==> src/rtl/gate_unit_seq.sv <==
// Registered WIDTH-bit bitwise gate unit with eight modes, an internal accumulator operand,
// a single-entry valid/ready output register, and a running transaction counter.
module gate_unit_seq #(
    parameter int WIDTH = 8,
    parameter int CNT_W = 8
) (
    input  logic             clk,
    input  logic             rst,
    input  logic             in_valid,
    output logic             in_ready,
    input  logic [WIDTH-1:0] input1,
    input  logic [WIDTH-1:0] input2,
    input  logic [2:0]       mode,
    input  logic             acc_en,
    input  logic             acc_clr,
    output logic [WIDTH-1:0] op,
    output logic             op_valid,
    input  logic             op_ready,
    output logic             op_any,
    output logic             op_all,
    output logic [CNT_W-1:0] txn_cnt
);

    typedef enum logic {
        S_EMPTY = 1'b0,
        S_FULL  = 1'b1
    } state_t;

    state_t             state_q, state_d;
    logic [WIDTH-1:0]   op_q, op_d;
    logic               any_q, any_d;
    logic               all_q, all_d;
    logic [WIDTH-1:0]   acc_q, acc_d;
    logic [CNT_W-1:0]   cnt_q, cnt_d;

    logic               accept;
    logic               consume;
    logic [WIDTH-1:0]   acc_eff;
    logic [WIDTH-1:0]   opnd_b;
    logic [WIDTH-1:0]   result;

    assign op_valid = (state_q == S_FULL);
    assign in_ready = !op_valid || op_ready;
    assign accept   = in_valid && in_ready;
    assign consume  = op_valid && op_ready;

    assign op       = op_q;
    assign op_any   = any_q;
    assign op_all   = all_q;
    assign txn_cnt  = cnt_q;

    // A same-cycle clear feeds zero into the gate rather than the stale accumulator.
    assign acc_eff  = acc_clr ? '0 : acc_q;
    assign opnd_b   = acc_en ? acc_eff : input2;

    always_comb begin
        result = '0;
        unique case (mode)
            3'b000:  result = input1 & opnd_b;
            3'b001:  result = input1 | opnd_b;
            3'b010:  result = input1 ^ opnd_b;
            3'b011:  result = ~(input1 & opnd_b);
            3'b100:  result = ~(input1 | opnd_b);
            3'b101:  result = ~(input1 ^ opnd_b);
            3'b110:  result = ~input1;
            3'b111:  result = input1;
            default: result = '0;
        endcase
    end

    always_comb begin
        state_d = state_q;
        op_d    = op_q;
        any_d   = any_q;
        all_d   = all_q;
        acc_d   = acc_q;
        cnt_d   = cnt_q;
        if (accept) begin
            state_d = S_FULL;
            op_d    = result;
            any_d   = |result;
            all_d   = &result;
            acc_d   = result;
            cnt_d   = cnt_q + CNT_W'(1);
        end else begin
            if (consume) begin
                state_d = S_EMPTY;
            end
            if (acc_clr) begin
                acc_d = '0;
            end
        end
    end

    always_ff @(posedge clk) begin
        if (rst) begin
            state_q <= S_EMPTY;
            op_q    <= '0;
            any_q   <= 1'b0;
            all_q   <= 1'b0;
            acc_q   <= '0;
            cnt_q   <= '0;
        end else begin
            state_q <= state_d;
            op_q    <= op_d;
            any_q   <= any_d;
            all_q   <= all_d;
            acc_q   <= acc_d;
            cnt_q   <= cnt_d;
        end
    end

endmodule
==> config.mk <==
export PLATFORM = ihp-sg13g2
export DESIGN_NAME = gate_unit_seq
export DESIGN_NICKNAME = d
export VERILOG_FILES = /design/src/rtl/gate_unit_seq.sv
export SDC_FILE = /design/constraint.sdc
export NUM_CORES = 1
export LEC_CHECK = 0
export ABC_AREA = 1
export BUFFER_PORTS_ARGS = -buffer_cell sg13g2_buf_2
export CAP_MARGIN = 20
export CORE_MARGIN = 24
export CORE_UTILIZATION = 55
export CTS_CLUSTER_DIAMETER = 30
export DETAILED_ROUTE_END_ITERATION = 12
export MAX_ROUTING_LAYER = Metal4
export PLACE_DENSITY_LB_ADDON = 0.15
export SLEW_MARGIN = 20
export SYNTH_ARGS = -nofsm -noshare
export SYNTH_HDL_FRONTEND = slang
export SYNTH_SLANG_ARGS = --single-unit
==> constraint.sdc <==
create_clock -name clk -period 3.52 [get_ports clk]
set_input_delay 0.704 -clock clk [delete_from_list [all_inputs] [get_ports clk]]
set_output_delay 0.704 -clock clk [all_outputs]
set_load 0.005 [all_outputs]
* Yosys cells after proc, flatten, opt, wreduce, memory -nomap -nowiden
Cells that the tools add are included.
Operators by class: $add $sub $neg 1, eq/ne operators 7, mux-type cells 6, bitwise gates (word level) 7, reductions and logical operators 8
Operators by type and width (number):
- 8-bit case mux with 8 select lines | 1
- 8-bit NOT | 4
- 8-bit 2-to-1 mux | 3
- 3-bit equality test, second input constant | 4
- 8-bit by 1-bit adder with 8-bit output, second input constant | 1
- 8-bit bitwise AND | 1
- 8-bit OR | 1
- 8-bit AND reduction | 1
- 8-bit OR reduction | 1
- 8-bit bitwise XOR | 1
- 3-bit by 2-bit equality test with 1-bit output, second input constant | 2
- 3-bit by 1-bit equality test with 1-bit output, second input constant | 1
- 3-bit logical NOT | 1
- 1-bit logical AND | 2
- 1-bit 2-to-1 mux | 2
- 2-bit nonzero test | 1
- 1-bit logical NOT | 1
- 1-bit logical OR | 1
Word-level totals: flip-flop bits (word level) 27, input port bits 25, output and inout port bits 20, logic and storage cells 35

* Logic depth before layout (Yosys ltp)
Gate-level depths: netlist (run 1).
depth in word-level cells 6, gate-level depth with buffers 13, depth with buffers taken out 13

* Worst setup path after synthesis (run 1)
OpenSTA, ideal clock, no wires.
path kind input to register, start point input port op_ready, end point register cnt_q[7] (netlist: txn_cnt[7]), library setup time 0.128 ns, data arrival time 1.477 ns, required time 3.392 ns, path slack 1.915 ns, stages on the path 13, cells stage by stage nand2b_1 nand2_2 nor2b_2 nand2_2 inv_2 nand2_1 inv_2 nand2_2 nor2b_2 nand2_2 nor2b_2 nor2_1 nor3_1
Between the ends: longest elaborated chain between the ends 2
Ends and longest elaborated chain:
- start: declaration | RTL line 18 | input logic op_ready,
- 1-bit logical OR | RTL line 43 | assign in_ready = !op_valid || op_ready;
- 1-bit logical AND | RTL line 44 | assign accept = in_valid && in_ready;
- end signal: assignment | RTL line 109 | cnt_q <= cnt_d;
- end: declaration | RTL line 34 | logic [CNT_W-1:0] cnt_q, cnt_d;
No other way between the ends. A chain may end at the register's enable or synchronous reset.

* Worst setup path in the final report (run 1)
start point input port acc_en, end point register any_q (netlist: op_any)
Between the ends: longest elaborated chain between the ends 5, elaborated cells on any way between the ends 9, those cells by class mux: 2; bitwise: 6; reduce/logical: 1
Ends and longest elaborated chain:
- start: declaration | RTL line 14 | input logic acc_en,
- 8-bit 2-to-1 mux (*) | RTL line 54 | assign opnd_b = acc_en ? acc_eff : input2;
- 8-bit bitwise XOR (tied with other cells) | RTL line 61, 64
- 8-bit NOT (on tied branches) | RTL line 64, 62, 63
- 8-bit case mux with 8 select lines (*) | RTL line 58 | unique case (mode)
- 8-bit OR reduction (*) | RTL line 81 | any_d = |result;
- end signal: assignment | RTL line 106 | any_q <= any_d;
- end: declaration | RTL line 31 | logic any_q, any_d;
Every way passes the cells marked *; elsewhere a longest branch is shown, timed or not.

==> flow_metrics.env, run 1 <==
export IMPL_status="finished, final reports clean"
export IMPL_clkPwrFrac_pct=17.2
export IMPL_p_int_mw=0.529
export IMPL_min_path_cells=2
export IMPL_numCtsBuffers=5
export IMPL_fin_nets=387
export IMPL_wire_per_inst_um=19.7
export IMPL_wl_metal2_um=4000
export IMPL_antenna_left=0
export IMPL_drc=0
export IMPL_clock_skew_ns=0.00356
export IMPL_holdPathEnd="op[2]$_SDFFE_PP0P_"
export IMPL_layout_drive_gt1_share_pct=19.9
export IMPL_coreArea_um2=6100
export IMPL_combPwrFrac_pct=16.0
export IMPL_grt_first_pass_wirelength_um=11400
export IMPL_syn_inst=287
export IMPL_grt_util_all_layers_pct=8.44
export IMPL_hold_viol=0
export IMPL_pin_count=45
export IMPL_grt_overflow=0
export IMPL_path_clk_slew_ns=0.05
export IMPL_cts_resized=0
export IMPL_portBuffers=44
export IMPL_r2r_start="op_valid$_SDFFE_PP0P_"
export IMPL_ctsHoldBuffers=0
export IMPL_ys_ff_latch=27
export IMPL_r2r_end="txn_cnt[7]$_SDFFE_PP0P_"
export IMPL_die_x_um=129
export IMPL_yosysSeqAreaShare_pct=36.8
export IMPL_cap_violations=0
export IMPL_crit_fanout=8
export IMPL_synth_ff_type="dfrbpq_1"
export IMPL_clock_sinks=27
export IMPL_tightest_slew_ns=0.348
export IMPL_instances_no_fill=361
export IMPL_drv_fanout=0
export IMPL_syn_to_final_growth_pct=16.0
export IMPL_required_ns=3.60
export IMPL_ir_drop_mv=1.31
export IMPL_die_area_um2=16600
export IMPL_leakagePower_nw=133
export IMPL_synth_warnings=1
export IMPL_nWellTaps=0
export IMPL_endpoint_kind="flop"
export IMPL_antenna_found_initial=0
export IMPL_p_total_mw=0.660
export IMPL_grt_pass1_vias=1916
export IMPL_worst_r2r_path_depth=13
export IMPL_fin_crit_ns=1.85
export IMPL_post_route_period_util_pct=52.5
export IMPL_power_frac_seq_pct=66.8
export IMPL_switching_share_pct=19.8
export IMPL_hpwlAfterDp_um=5860
export IMPL_place_inst=355
export IMPL_gp_congestion=0.564
export IMPL_root_buffer="buf_4"
export IMPL_via_per_inst=5.29
export IMPL_hp_class="flop to flop"
export IMPL_wirelength_um=7120
export IMPL_rows=20
export IMPL_layout_setup_ws_ns=1.67
export IMPL_final_common_cell="nand2_1"
export IMPL_avgSynthCellArea_um2=12.5
export IMPL_cts_setup_buffers=0
export IMPL_chipHeight_um=129
export IMPL_pre_cts_ws_ns=1.49
export IMPL_clk_latency_ns=0.19
export IMPL_fillerInstances=353
export IMPL_first_iter_violations=109
export IMPL_path_class="input port to flop"
export IMPL_setup_violations=0
export IMPL_vias=1909
export IMPL_clock_fmax_mhz=541
export IMPL_synthesis_area_um2=3590
export IMPL_maxSlewHeadroom_pct=86.1
export IMPL_cts_tree="done"
export IMPL_synth_cell_type_count=26
export IMPL_startpoint_type="input port"
export IMPL_ctsHtreeMaxLevel=2
export IMPL_regToRegSetupSlack_ns=2.29
export IMPL_antenna_cells=0
export IMPL_power_density_nw_per_um2=158
export IMPL_clockBufferDepth=2
export IMPL_tns_ns=0
export IMPL_arrival_ns=1.93
export IMPL_hold_path_startpoint="op[2]$_SDFFE_PP0P_"
export IMPL_initial_core_util_pct=58.9
export IMPL_first_pass_iters=4
export IMPL_grt_start_max_net_pins=9
export IMPL_slew_violations=0
export IMPL_rsz0062_at_grt="false"
export IMPL_p_switching_mw=0.131
export IMPL_metal4WireLength_um=115
export IMPL_wl_metal3_um=3000
export IMPL_final_cell_mix="nand2_1 (73), buf_2 (44), nand3_1 (40), a21oi_1 (29)"
==> registers in the layout, indices dropped and copies added (netlist names) <==
| register | flops |
|---|---|
| acc_q | 8 |
| txn_cnt | 8 |
| op_valid | 1 |
| op_any | 1 |
| op | 8 |
| op_all | 1 |
==> how the worst max path moves through the flow <==
stage                     cells past startpoint      from  slack [ns]                       to
final                                        13    acc_en        1.67      op_any$_SDFFE_PP0P_
after global routing                         13    acc_en        1.52      op_any$_SDFFE_PP0P_
after CTS                                    13    acc_en        1.67      op_any$_SDFFE_PP0P_
after detailed placement                     13    acc_en        1.49      op_any$_SDFFE_PP0P_
after global placement                       13    acc_en        1.49      op_any$_SDFFE_PP0P_
after floorplan                              13  op_ready        1.91  txn_cnt[7]$_SDFFE_PP0P_
==> power groups by stage <==
stage          Clock (mW)  Combinational (mW)  Sequential [mW]
4_1_cts             0.118               0.106            0.441
6_report            0.114               0.106            0.441
3_3_place_gp            0               0.103            0.446
3_5_place_dp            0               0.105            0.446
5_1_grt             0.127               0.121            0.442
2_1_floorplan           0              0.0716            0.445
==> routing by layer <==
layer	up-vias	global-route usage [%]	share of wire (%)
Metal5	-	-	0
Metal4	0	0	1.6
Metal3	26	9.64	42
Metal2	796	15.3	56
Metal1	1087	-	-
==> worst max-delay path, stage by stage <==
cell	delay, ns
buf_2	0.05
buf_1	0.21
nand3_1	0.18
nand2_1	0.08
nand2_2	0.07
nand2b_1	0.05
nand2_1	0.05
nor2_1	0.06
nand3_1	0.15
nor2_1	0.11
nand3_1	0.10
nor2b_1	0.07
nor2b_1	0.04
==> cells in the mapped netlist (4+ instances only) <==
cell type  count  area share [%]
inv_1         14             2.1
a21oi_1       29             7.3
buf_2          4             1.0
nand2_1       73              15
nor2b_1        9             2.3
nand3b_1       4             1.4
o21ai_1       17             4.3
nand3_1       40              10
dfrbpq_1      27              37
nor2_1        24             4.8
nor3_1        10             2.5
nand2_2        9             2.7
==> stage by stage <==
step	hold WS [ns]	util (%)	instance area (um^2)
after global routing	0.331	68.4	4170
after CTS	0.312	68.4	4170
after global placement	0.278	67.1	4090
after floorplan	0.273	-	3780
after detailed placement	0.298	67.1	4090
final	0.306	68.4	4170
==> layout make-up <==
| type | instances | area [um^2] | area share, % |
|---|---|---|---|
| tie | 27 | 196 | 4.70 |
| multi-input combinational | 229 | 1970 | 47.3 |
| inverter | 19 | 134 | 3.22 |
| clock inverter | 1 | 5.44 | 0.131 |
| clock buffer | 5 | 72.6 | 1.74 |
| timing repair buffer | 53 | 464 | 11.1 |
| sequential | 27 | 1320 | 31.7 |
==> logic make-up (layout without fill, tap and decap cells) <==
group,count (synthesis),after routing,synth area share [%]
simple gates,183,183,43.3
compound gates,46,46,11.6
buf+inv,30,78,8.08
flops,27,27,36.8
other cells,1,27,0.202
Note: power is estimated with default switching activity, not from simulation.
==> run 2, diff against run 1 <==
==> constraint.sdc (replaced) <==
create_clock -name clk -period 1.83 [get_ports clk]
set_input_delay 0.366 -clock clk [delete_from_list [all_inputs] [get_ports clk]]
set_output_delay 0.366 -clock clk [all_outputs]
set_load 0.005 [all_outputs]
==> run 2 against run 1 <==
Worst hold slack better by 0.00061 ns. Clock power grew 94%. Critical path type unchanged. Highest routed layer unchanged. Combinational power rose by 96%. Routed wire length grew 4.4%. Clock-buffer cell count did not move.
==> flow_metrics.env, run 2 (synthesis gave the netlist of run 1 again) <==
export IMPL_gr_usage_metal2_pct=15.4
export IMPL_die_x_um=129
export IMPL_cts_resized=0
export IMPL_antenna_cells=0
export IMPL_final_common_cell="nand2_1"
export IMPL_pin_count=45
export IMPL_layout_setup_ws_ns=0.339
export IMPL_crit_fanout=7
export IMPL_rows=20
export IMPL_fin_nets=393
export IMPL_via_per_inst=5.40
export IMPL_post_route_period_util_pct=81.5
export IMPL_leakagePower_nw=133
export IMPL_clockBufferDepth=2
export IMPL_arrival_ns=1.58
export IMPL_gp_congestion=0.566
export IMPL_p_total_mw=1.28
export IMPL_maxSlewHeadroom_pct=86.1
export IMPL_path_clk_slew_ns=0.05
export IMPL_rsz0062_at_grt="false"
export IMPL_tns_ns=0
export IMPL_placed_area_um2=4130
export IMPL_cts_setup_buffers=0
export IMPL_antenna_left=0
export IMPL_instances_no_fill=367
export IMPL_startpoint_type="input port"
export IMPL_fillerInstances=339
export IMPL_power_density_nw_per_um2=303
export IMPL_setup_violations=0
export IMPL_ctsHtreeMaxLevel=2
export IMPL_die_area_um2=16600
export IMPL_hpwlAfterDp_um=6100
export IMPL_postLayoutCoreUtil_pct=69.1
export IMPL_endpoint_kind="flop"
export IMPL_hold_viol=0
export IMPL_path_class="input port to flop"
export IMPL_clock_fmax_mhz=671
export IMPL_wire_per_inst_um=20.2
export IMPL_portBuffers=44
export IMPL_fin_crit_ns=1.49
export IMPL_vias=1982
export IMPL_slew_violations=0
export IMPL_coreArea_um2=6100
export IMPL_grt_first_pass_wirelength_um=11800
export IMPL_tightest_slew_ns=0.348
export IMPL_grt_overflow=0
export IMPL_use_metal4_pct=0
export IMPL_layout_drive_gt1_share_pct=19.6
export IMPL_chipHeight_um=129
export IMPL_final_area_um2=4210
export IMPL_root_buffer="buf_4"
export IMPL_holdWs_ns=0.306
export IMPL_hp_class="flop to flop"
export IMPL_grt_start_max_net_pins=9
export IMPL_status="finished, final reports clean"
export IMPL_clock_skew_ns=0.00394
export IMPL_gr_max_usage_layer="Metal2"
export IMPL_place_inst=361
export IMPL_first_pass_iters=4
export IMPL_grt_pass1_vias=2010
export IMPL_cap_violations=0
export IMPL_drv_fanout=0
export IMPL_clock_sinks=27
export IMPL_drc=0
export IMPL_grt_util_all_layers_pct=8.59
export IMPL_ir_drop_mv=2.60
export IMPL_ctsHoldBuffers=0
export IMPL_clk_latency_ns=0.19
export IMPL_syn_to_final_growth_pct=17.2
export IMPL_first_iter_violations=66
export IMPL_nWellTaps=0
export IMPL_cts_tree="done"
export IMPL_initial_core_util_pct=58.9
export IMPL_numCtsBuffers=5
export IMPL_grtUsagemetal3_pct=9.95
export IMPL_wirelength_um=7430
export IMPL_pre_cts_ws_ns=0.152
export IMPL_antenna_found_initial=0
export IMPL_required_ns=1.92
export IMPL_final_cell_mix="nand2_1 (73), buf_2 (44), nand3_1 (40), a21oi_1 (29)"
[run 2: layout make-up]
| cell class | count | area [um^2] | area share (%) |
|---|---|---|---|
| Clock buffer | 5 | 72.6 | 1.72 |
| Multi-Input combinational cell | 229 | 1970 | 46.8 |
| Clock inverter | 1 | 5.44 | 0.129 |
| Tie cell | 27 | 196 | 4.65 |
| Inverter | 19 | 134 | 3.19 |
| Sequential cell | 27 | 1320 | 31.4 |
| Timing Repair Buffer | 59 | 508 | 12.1 |
[run 2: metal layers]
metal   wire, um  up-vias
Metal1         -     1097
Metal4        90        0
Metal2      4100      859
Metal3      3240       26
Metal5         0        -
[run 2: where the power goes]
| group | internal, mW | switching (mW) | total (mW) |
|---|---|---|---|
| Sequential | 0.836 | 0.0115 | 0.848 |
| Clock | 0.103 | 0.118 | 0.221 |
| Combinational | 0.0808 | 0.128 | 0.208 |
[run 2: final timing paths]
kind,from,to,slack (ns),cells past startpoint
worst max-delay path,acc_en,op_any$_SDFFE_PP0P_,0.34,13
worst min-delay path,op[2]$_SDFFE_PP0P_,op[2]$_SDFFE_PP0P_,0.31,2
worst max register to register,op_valid$_SDFFE_PP0P_,txn_cnt[7]$_SDFFE_PP0P_,0.55,13
worst min register to register,op[2]$_SDFFE_PP0P_,op[2]$_SDFFE_PP0P_,0.31,2
[run 2: worst max-delay path, stage by stage]
cell      delay [ns]
buf_2           0.09
buf_1           0.17
nand3_1         0.16
nand2_1         0.08
nand2_2         0.07
nand2b_1        0.05
nand2_1         0.05
nor2_1          0.06
nand3_1         0.17
nor2_1          0.10
nand3_1         0.10
nor2b_1         0.07
nor2b_1         0.04
